## src/rtl/trn_bclksclk_ml.sv

```systemverilog
// trn_bclksclk_ml: multi-lane BCLK-to-SCLK alignment trainer.
// Rotates the shared VCO phase one step at a time, watches every enabled lane's
// gearbox RX pattern for a valid transition, then applies a programmable offset.
// Optional register readback port: define TRN_BCLKSCLK_RDDATA_EN to add
// apb_addr/bclk_rddata; without it those ports and their logic are absent.
module trn_bclksclk_ml #(
   parameter int unsigned NUM_LANES     = 2,
   parameter int unsigned GEAR_W        = 4,
   parameter int unsigned MAX_ROT       = 72,
   parameter int unsigned RESET_EVERY   = 9,
   parameter int unsigned CHECK_CYCLES  = 1024,
   parameter int unsigned SETTLE_CYCLES = 4,
   parameter int unsigned RESET_WAIT    = 31,
   parameter int unsigned OFFSET_W      = 3
) (
   input  logic                          sclk,
   input  logic                          reset_b,
   input  logic                          train,
   input  logic [NUM_LANES*GEAR_W-1:0]   bclk_igear_rx,
   input  logic [NUM_LANES-1:0]          lane_en,
   input  logic [OFFSET_W-1:0]           vcophs_offset,
   output logic                          vcophsel_bclk_sel,
   output logic                          vcophsel_rotate,
   output logic                          loadphs_b,
   output logic                          cmd_reset_lane,
   output logic                          done,
   output logic                          train_err,
   output logic [NUM_LANES-1:0]          lane_seen,
`ifdef TRN_BCLKSCLK_RDDATA_EN
   input  logic [3:0]                    apb_addr,
   output logic [7:0]                    bclk_rddata,
`endif
   output logic [7:0]                    rot_count
);

   // One shared delay/window counter, sized for the longest wait it must hold.
   localparam int unsigned MaxA   = (RESET_WAIT > SETTLE_CYCLES) ? RESET_WAIT : SETTLE_CYCLES;
   localparam int unsigned CntMax = (MaxA > CHECK_CYCLES - 1) ? MaxA : CHECK_CYCLES - 1;
   localparam int unsigned CntW   = (CntMax > 0) ? $clog2(CntMax + 1) : 1;

   typedef enum logic [4:0] {
      StIdle = 5'd0, StRese, StResw, StLoad, StDem, StChk, StRot, StMrst,
      StMrsw, StRreg, StOfst, StOfs2, StPaus, StWait, StDone, StFail
   } state_e;

   state_e                        r_state;
   state_e                        w_state_nxt;
   logic                          r_train_q;
   logic [CntW-1:0]               r_cnt;
   logic [OFFSET_W-1:0]           r_ofs_cnt;
   logic [7:0]                    r_rot_count;
   logic [NUM_LANES-1:0]          r_lane_en;
   logic [NUM_LANES-1:0]          r_lane_seen;
   logic [NUM_LANES*GEAR_W-1:0]   r_prev;
   logic                          r_bsel;
   logic                          r_rotate;
   logic                          r_cmd_reset;
   logic                          r_done;
   logic                          r_err;

   logic                          w_train_rise;
   logic                          w_cnt_last;
   logic [NUM_LANES-1:0]          w_trans;
   logic [NUM_LANES-1:0]          w_seen_nxt;
   logic                          w_all_seen;
   logic [7:0]                    w_rot_inc;
   logic                          w_rst_due;

   assign w_train_rise = train & ~r_train_q;
   // Waits leave on the cycle the counter reaches zero, so a load of N lasts N cycles.
   assign w_cnt_last   = (r_cnt <= CntW'(1));
   assign w_rot_inc    = (r_rot_count == 8'hFF) ? 8'hFF : r_rot_count + 8'd1;
   assign w_rst_due    = ((w_rot_inc % 8'(RESET_EVERY)) == 8'd0);

   // Per-lane transition detect; zero on either side never counts.
   always_comb begin
      w_trans = '0;
      for (int unsigned i = 0; i < NUM_LANES; i++) begin
         w_trans[i] = (r_prev[i*GEAR_W +: GEAR_W] != bclk_igear_rx[i*GEAR_W +: GEAR_W]) &&
                      (bclk_igear_rx[i*GEAR_W +: GEAR_W] != '0) &&
                      (r_prev[i*GEAR_W +: GEAR_W] != '0);
      end
   end

   assign w_seen_nxt = r_lane_seen | (w_trans & r_lane_en);
   assign w_all_seen = ((w_seen_nxt & r_lane_en) == r_lane_en);

   // Next-state decode.
   always_comb begin
      w_state_nxt = r_state;
      unique case (r_state)
         StIdle:  if (w_train_rise) w_state_nxt = StRese;
         StRese:  w_state_nxt = StResw;
         StResw:  if (w_cnt_last) w_state_nxt = StLoad;
         StLoad:  w_state_nxt = (lane_en == '0) ? StFail : StDem;
         StDem:   if (w_cnt_last) w_state_nxt = StChk;
         StChk: begin
            if (w_all_seen)                         w_state_nxt = StOfst;
            else if (r_cnt != '0)                   w_state_nxt = StChk;
            else if (r_rot_count == 8'(MAX_ROT))    w_state_nxt = StFail;
            else                                    w_state_nxt = StRot;
         end
         StRot:   w_state_nxt = w_rst_due ? StMrst : StDem;
         StMrst:  w_state_nxt = StMrsw;
         StMrsw:  if (w_cnt_last) w_state_nxt = StRreg;
         StRreg:  w_state_nxt = StDem;
         StOfst:  w_state_nxt = (r_ofs_cnt == vcophs_offset) ? StPaus : StOfs2;
         StOfs2:  w_state_nxt = StOfst;
         StPaus:  w_state_nxt = StWait;
         StWait:  if (w_cnt_last) w_state_nxt = StDone;
         StDone, StFail: if (w_train_rise) w_state_nxt = StRese;
         default: w_state_nxt = StIdle;
      endcase
   end

   // State, datapath and outputs; outputs are registered from the next state.
   always_ff @(posedge sclk or negedge reset_b) begin
      if (!reset_b) begin
         r_state     <= StIdle;
         r_train_q   <= 1'b0;
         r_cnt       <= '0;
         r_ofs_cnt   <= '0;
         r_rot_count <= '0;
         r_lane_en   <= '0;
         r_lane_seen <= '0;
         r_prev      <= '0;
         r_bsel      <= 1'b0;
         r_rotate    <= 1'b0;
         r_cmd_reset <= 1'b0;
         r_done      <= 1'b0;
         r_err       <= 1'b0;
      end else begin
         r_state     <= w_state_nxt;
         r_train_q   <= train;
         r_bsel      <= !(w_state_nxt inside {StIdle, StDone, StFail});
         r_rotate    <= (w_state_nxt inside {StRot, StOfs2});
         r_cmd_reset <= (w_state_nxt inside {StRese, StMrst, StPaus});
         r_done      <= (w_state_nxt inside {StDone, StFail});
         r_err       <= (w_state_nxt == StFail);
         case (r_state)
            StRese, StMrst: r_cnt <= CntW'(RESET_WAIT);
            StResw, StMrsw, StWait: if (r_cnt != '0) r_cnt <= r_cnt - CntW'(1);
            StLoad: begin
               r_rot_count <= '0;
               r_lane_en   <= lane_en;
               r_prev      <= bclk_igear_rx;
               r_cnt       <= CntW'(SETTLE_CYCLES);
            end
            StDem: begin
               r_lane_seen <= '0;
               if (w_cnt_last) r_cnt <= CntW'(CHECK_CYCLES - 1);
               else            r_cnt <= r_cnt - CntW'(1);
            end
            StChk: begin
               r_prev      <= bclk_igear_rx;
               r_lane_seen <= w_seen_nxt;
               r_ofs_cnt   <= '0;
               if (r_cnt != '0) r_cnt <= r_cnt - CntW'(1);
            end
            StRot: begin
               r_rot_count <= w_rot_inc;
               r_cnt       <= CntW'(SETTLE_CYCLES);
            end
            StRreg: begin
               r_prev <= bclk_igear_rx;
               r_cnt  <= CntW'(SETTLE_CYCLES);
            end
            StOfs2: r_ofs_cnt <= r_ofs_cnt + OFFSET_W'(1);
            StPaus: r_cnt <= CntW'(SETTLE_CYCLES);
            default: ;
         endcase
      end
   end

   assign vcophsel_bclk_sel = r_bsel;
   assign vcophsel_rotate   = r_rotate;
   assign loadphs_b         = 1'b1;
   assign cmd_reset_lane    = r_cmd_reset;
   assign done              = r_done;
   assign train_err         = r_err;
   assign lane_seen         = r_lane_seen;
   assign rot_count         = r_rot_count;

`ifdef TRN_BCLKSCLK_RDDATA_EN
   localparam int unsigned SeenW = (NUM_LANES < 8) ? NUM_LANES : 8;

   logic [7:0] r_rddata;
   logic [7:0] w_seen8;

   assign w_seen8 = 8'(r_lane_seen[SeenW-1:0]);

   // Readback mux, registered one cycle after the address.
   always_ff @(posedge sclk or negedge reset_b) begin
      if (!reset_b) begin
         r_rddata <= '0;
      end else begin
         case (apb_addr)
            4'd0:    r_rddata <= r_rot_count;
            4'd1:    r_rddata <= {r_err, r_done, 1'b0, r_state};
            4'd2:    r_rddata <= w_seen8;
            default: r_rddata <= '0;
         endcase
      end
   end

   assign bclk_rddata = r_rddata;
`endif

endmodule
```

## config.mk

```make
export PLATFORM = ihp-sg13g2
export DESIGN_NAME = trn_bclksclk_ml
export DESIGN_NICKNAME = d
export VERILOG_FILES = /design/src/rtl/trn_bclksclk_ml.sv
export SDC_FILE = /design/constraint.sdc
export NUM_CORES = 1
export LEC_CHECK = 0
export BUFFER_PORTS_ARGS = -buffer_cell sg13g2_buf_2
export CAP_MARGIN = 0
export CORE_ASPECT_RATIO = 1.25
export CORE_MARGIN = 24
export CORE_UTILIZATION = 30
export CTS_CLUSTER_DIAMETER = 60
export DETAILED_ROUTE_END_ITERATION = 7
export PLACE_DENSITY = 0.54
export SETUP_SLACK_MARGIN = 0.3
export SYNTH_ARGS = -nofsm -noshare
export SYNTH_HDL_FRONTEND = slang
export SYNTH_SLANG_ARGS = --single-unit
```

## constraint.sdc

```tcl
create_clock -name sclk -period 4.05 [get_ports sclk]
set_input_delay 0.2025 -clock sclk [delete_from_list [all_inputs] [get_ports sclk]]
set_output_delay 0.2025 -clock sclk [all_outputs]
set_load 0.02 [all_outputs]
```

==> results of run 1 <==
[synthesized netlist by cell type, types with 6 or more instances]
master and number:
xor2_1 12, nand3b_1 6, dfrbpq_1 43, xnor2_1 8, o21ai_1 52, buf_8 6
buf_1 12, nor2_1 47, nand3_1 21, a221oi_1 8, nor4_1 14, a21o_1 6
nor2b_1 16, nand2_1 31, and2_1 7, a21oi_1 28, nor3_1 21, mux2_1 12
a22oi_1 9, inv_1 16
[cells by family (layout without fill, tap and decap cells)]
family / after synthesis / in the layout / share of synthesized area
AOI/OAI and AO/OA: 105 / 105 / 0.169
xor gates and xnor gates: 20 / 20 / 0.0469
buffers and inverters: 51 / 102 / 0.110
DFF: 43 / 43 / 0.340
muxes: 12 / 12 / 0.0351
other: 1 / 1 / 0.00117
and+or+nand+nor: 199 / 199 / 0.299
[where the power goes]
part | internal (W) | switching (W) | total [W]
clock | 0.000167 | 0.000115 | 0.000283
sequential | 0.000778 | 0.0000757 | 0.000854
combinational | 0.000270 | 0.000406 | 0.000676
total | 0.00122 | 0.000597 | 0.00181
[flip-flops by register name, indices dropped and copies added, names as in the netlist]
name,count
train_err,1
rot_count,8
vcophsel_rotate,1
done,1
vcophsel_bclk_sel,1
r_cnt,10
lane_seen,2
r_ofs_cnt,3
r_train_q,1
cmd_reset_lane,1
r_lane_en,2
r_prev,8
r_state,4
[final timing paths]
path / startpoint / endpoint / slack (ns) / depth (start not counted)
max: rot_count[6]$_DFFE_PN0P_ / cmd_reset_lane$_DFF_PN0_ / 2.02 / 11
min: train / r_train_q$_DFF_PN0_ / 0.12 / 1
max reg2reg: rot_count[6]$_DFFE_PN0P_ / cmd_reset_lane$_DFF_PN0_ / 2.02 / 11
min reg2reg: r_cnt[9]$_DFFE_PN0P_ / r_cnt[9]$_DFFE_PN0P_ / 0.30 / 2
max in group asynchronous: reset_b / r_prev[1]$_DFFE_PN0P_ / 3.02 / 4
min in group asynchronous: reset_b / vcophsel_rotate$_DFF_PN0_ / 0.43 / 2
[per-layer routing]
| metal | wire length [um] | track usage | share of wire | vias to the layer above |
|---|---|---|---|---|
| Metal5 | 0 | 0 | 0 | - |
| Metal4 | 798 | 0.000124 | 0.061 | 0 |
| Metal3 | 4680 | 0.0624 | 0.36 | 116 |
| Metal2 | 7640 | 0.143 | 0.58 | 1539 |
| Metal1 | - | - | - | 1647 |
[final cells by class]
cell class	count	area share
multi-input cells	336	0.529
flip-flops and latches	43	0.328
repair buffers	69	0.0863
clock buffers	9	0.0330
inverters	19	0.0186
clock inverters	5	0.00423
tie cells	1	0.00113
[stage by stage]
step                utilization  area (um2)  setup WS [ns]
detailed placement        0.312        6190           2.04
finish                    0.324        6430           2.02
global route              0.324        6430           1.82
global placement          0.312        6190           2.02
floorplan                     -        6200           2.35
CTS                       0.324        6430           2.03
==> impl_metrics.toml, run 1 <==
[run_status]
outcome = "finished, final reports clean"

[worst_setup_path]
cp.required_ns = 4.10
critical_path_arrival_ns = 2.08
crit_type = "register to register"
critPathTopFamily = "simple AND/OR/NAND/NOR gates"
cp_cell_sequence = "buf_1 -> buf_1 -> nor2b_1 -> a221oi_1 -> a21oi_1 -> o21ai_1 -> nor4_2 -> nor4_2 -> and3_1 -> or4_2 -> nand3_1"
crit_path_start_kind = "register"
slowest_stage = "or4_2"
cp_num_buf_inv = 2
path_max_fanout = 8
cpPeakStageDelay_ns = 0.26
cp-end-kind = "register"

[cts]
clock_latency_ns = 0.18
cts_max_path_buffers = 2
cts_tree = "built"
cts_root_buffer = "buf_8"
postCtsSetupRepairBufs = 0
htreeDepth = 3
cts_buffers = 9
cts_hold_buf = 0
clkSinkCount = 43
ctsResizeCount = 0
path_clk_slew_ns = 0.03

[layout]
nets = 495
layout-drive-gt1-share = 0.116
seqCellArea_um2 = 2110
diodes = 0
multi_input_area_um2 = 3400
syn_to_final_growth_pct = 3.81
layoutNonFillerInstCount = 482
final_cell_mix = "o21ai_1 (52), nor2_1 (47), dfrbpq_1 (43)"
final_common_cell = "o21ai_1"
fill_cells = 1370

[sta]
slew_viol_final = 0
finalCriticalPeriod_ns = 2.03
rsz0062_at_grt = "no"
clock_skew_ns = 0.00332
whs_ns = 0.118
fmax_mhz = 493
drv_fanout = 0
worst_pin_slew_ns = 0.790
worst_slew_margin_rel = 0.685
period_share = 0.501
setup_tns_ns = 0
finalHoldViolations = 0
setup_viol = 0

[die]
io_pins = 32
nWellTaps = 0
fp.dieW_um = 177
die_y_um = 209
core_um2 = 19900
start_util = 0.312
rows = 41
die-area_um2 = 36800

[pwr]
finalPower_w = 0.00181
vdd_drop_max_mv = 1.69
power_density_nw_per_um2 = 282
power_leakage_nw = 855

[flow_run]
drv_cap = 0

[placement]
place.gp.congestion = 0.470
dp.cells = 468
hpwl_um = 10400
portBuffers = 30

[hold_path]
hp-class = "primary input to register"

[detailed_routing]
first_pass_iters = 4
drc_errors = 0
first_iter_violations = 265
vias = 3302
via_per_inst = 6.85
drtAntennaViolNets = 0
wl_per_cell_um = 27.2
wl_um = 13100

[synthesis]
syn_area_um2 = 6200
ys.flop_type = "dfrbpq_1"
synth_top_area_frac = 0.340
ys_ff_latch = 43
yosysTopAreaCell = "dfrbpq_1"
avgSynthCellArea_um2 = 14.4
yosysUniqueCellTypes = 41
synth_area_leaders = "dfrbpq_1 (34%), o21ai_1 (7.6%), nor2_1 (5.5%), a21oi_1 (4.1%), buf_16 (3.7%)"
synth_nets = 447
ys_warn_count = 1
ys_seq_area_frac = 0.340
netlist_instances = 431

[global_route]
grt_max_degree = 9
grt_pass1_wl_um = 20400
groute.usage.overall = 0.0489
antenna_found_initial = 0
grt_pass1_vias = 3171
overflow = 0
Power figures use the tool's default switching activity.
==> inputs of run 2 (changes only) <==
- clock period: 4.05 -> 1.9 ns (I/O delays scaled with it)
==> impl_metrics.toml, run 2 (synthesis results as in run 1) <==
[sta]
slew_viol_final = 0
setup_viol = 0
setup_tns_ns = 0
drv_fanout = 0
clock_skew_ns = 0.00319
rsz0062_at_grt = "yes"
finalHoldViolations = 0
worst_pin_slew_ns = 0.459
finalCriticalPeriod_ns = 1.70
worst_slew_margin_rel = 0.817
period_share = 0.893
fmax_mhz = 590

[detailed_routing]
wl_per_cell_um = 25.7
drc_errors = 0
first_iter_violations = 255
vias = 3366
first_pass_iters = 4
wl_metal3_um = 4950
wl_um = 13300
drtAntennaViolNets = 0
wl_metal2_um = 7890
wl_metal4_um = 503
via_per_inst = 6.47

[worst_setup_path]
reg2reg_from = "rot_count[0]$_DFFE_PN0P_"
cp.required_ns = 1.96
crit_type = "register to register"
critical_path_arrival_ns = 1.76
path_max_fanout = 6
crit_path_start_kind = "register"
critPathLaunch = "rot_count[0]$_DFFE_PN0P_"
cp-end-kind = "register"

[layout]
postLayoutCellArea_um2 = 6850
final_common_cell = "buf_1"
largest_reg_flops = 10
syn_to_final_growth_pct = 10.6
diodes = 0
fill_cells = 1330
final_cell_mix = "buf_1 (57), o21ai_1 (52), buf_2 (48)"
nets = 531
layout-drive-gt1-share = 0.183
top_register = "r_cnt"

[global_route]
antenna_found_initial = 0
groute.usage.overall = 0.0498
overflow = 0
grt_pass1_vias = 3245
grt_pass1_wl_um = 21000
grt_max_degree = 9

[die]
die-area_um2 = 36800
io_pins = 32
rows = 41
nWellTaps = 0
start_util = 0.312
die_y_um = 209
fp.dieW_um = 177
core_um2 = 19900

[pwr]
netSwitchingFraction = 0.328
p_clk_frac = 0.155
power_density_nw_per_um2 = 583
p_switching_w = 0.00131
power_leakage_nw = 839
comb_power_share = 0.383
seqPwrFrac = 0.462
vdd_drop_max_mv = 4.33
p_int_w = 0.00268

[cts]
cts_buffers = 9
htreeDepth = 3
path_clk_slew_ns = 0.03
cts_root_buffer = "buf_8"
clkSinkCount = 43
cts_max_path_buffers = 2
clock_latency_ns = 0.18
cts_tree = "built"

[placement]
placed_area_um2 = 6310
hpwl_um = 10300
portBuffers = 30
place.gp.congestion = 0.470

[run_status]
outcome = "finished, final reports clean"

[flow_run]
drv_cap = 0

[hold_path]
min-delay-start = "lane_en[0]"
hp-class = "primary input to register"
run 2: cell count changes in the layout (fill, tap and decap cells not counted), moves of 2 or more:
cell / change
dfrbpq_2: +9
a21oi_2: +3
buf_1: +18
a21oi_1: -3
dfrbpq_1: -9
nor2b_1: -2
nor2b_2: +2
nor4_2: +4
nor4_1: -4
buf_2: +18
run 2: through the flow:
step / hold slack [ns] / total power, W / util / instances / setup slack, ns
final: 0.0891 / 0.00400 / 0.345 / 520 / 0.204
after global routing: 0.0711 / 0.00425 / 0.345 / 520 / 0.0819
after CTS: 0.00142 / 0.00396 / 0.340 / 513 / 0.218
after detailed placement: 0.196 / 0.00328 / 0.317 / 482 / 0.102
after global placement: 0.194 / 0.00326 / 0.317 / 482 / 0.0773
after floorplan: 0.127 / 0.00299 / - / 431 / 0.292
run 2: final timing paths:
| path | slack (ns) | cells past startpoint | end |
|---|---|---|---|
| setup / recovery | 0.20 | 11 | cmd_reset_lane$_DFF_PN0_ |
| hold / removal | 0.09 | 3 | r_lane_en[0]$_DFFE_PN0P_ |
| setup reg to reg | 0.20 | 11 | cmd_reset_lane$_DFF_PN0_ |
| hold reg to reg | 0.30 | 2 | lane_seen[1]$_DFFE_PN0P_ |
| max in group asynchronous | 1.18 | 3 | r_prev[6]$_DFFE_PN0P_ |
| min in group asynchronous | 0.17 | 1 | cmd_reset_lane$_DFF_PN0_ |
run 2: layout make-up:
cell class / count / area (um2) / share of cell area
clock buffer: 11 / 227 / 0.0331
inverter: 19 / 120 / 0.0175
multi-input combinational: 336 / 3470 / 0.507
sequential: 43 / 2120 / 0.310
tie: 1 / 7.26 / 0.00106
clock inverter: 5 / 27.2 / 0.00397
timing repair buffer: 105 / 875 / 0.128
run 2: worst max-delay path: stages (launching register included):
cell      delay, ns
dfrbpq_2       0.21
nand3_1        0.17
buf_2          0.14
buf_1          0.08
nor4_1         0.14
a221oi_1       0.09
nand4_1        0.10
a21oi_2        0.10
nor4_2         0.17
a221oi_1       0.10
or4_2          0.24
nand3_1        0.04
run 2: metal layers:
layer,GRT usage,up-vias,share of wire
Metal2,0.145,1555,0.59
Metal1,-,1721,-
Metal4,0,2,0.038
Metal5,0,-,0.00022
Metal3,0.0646,88,0.37
run 2: power groups by stage:
stage / Sequential (W) / Combinational [W] / Clock, W
after floorplan: 0.00182 / 0.00117 / 0
after global placement: 0.00184 / 0.00142 / 0
after detailed placement: 0.00184 / 0.00144 / 0
after CTS: 0.00184 / 0.00149 / 0.000633
after global routing: 0.00188 / 0.00170 / 0.000672
final: 0.00185 / 0.00153 / 0.000617
run 2: repair_timing:
item,CTS,global route
setup buffers,15,6
setup endpoints to repair,9,17
hold buffers,0,1
gates resized for setup,19,11
pin swaps,9,5
hold endpoints to repair,0,1
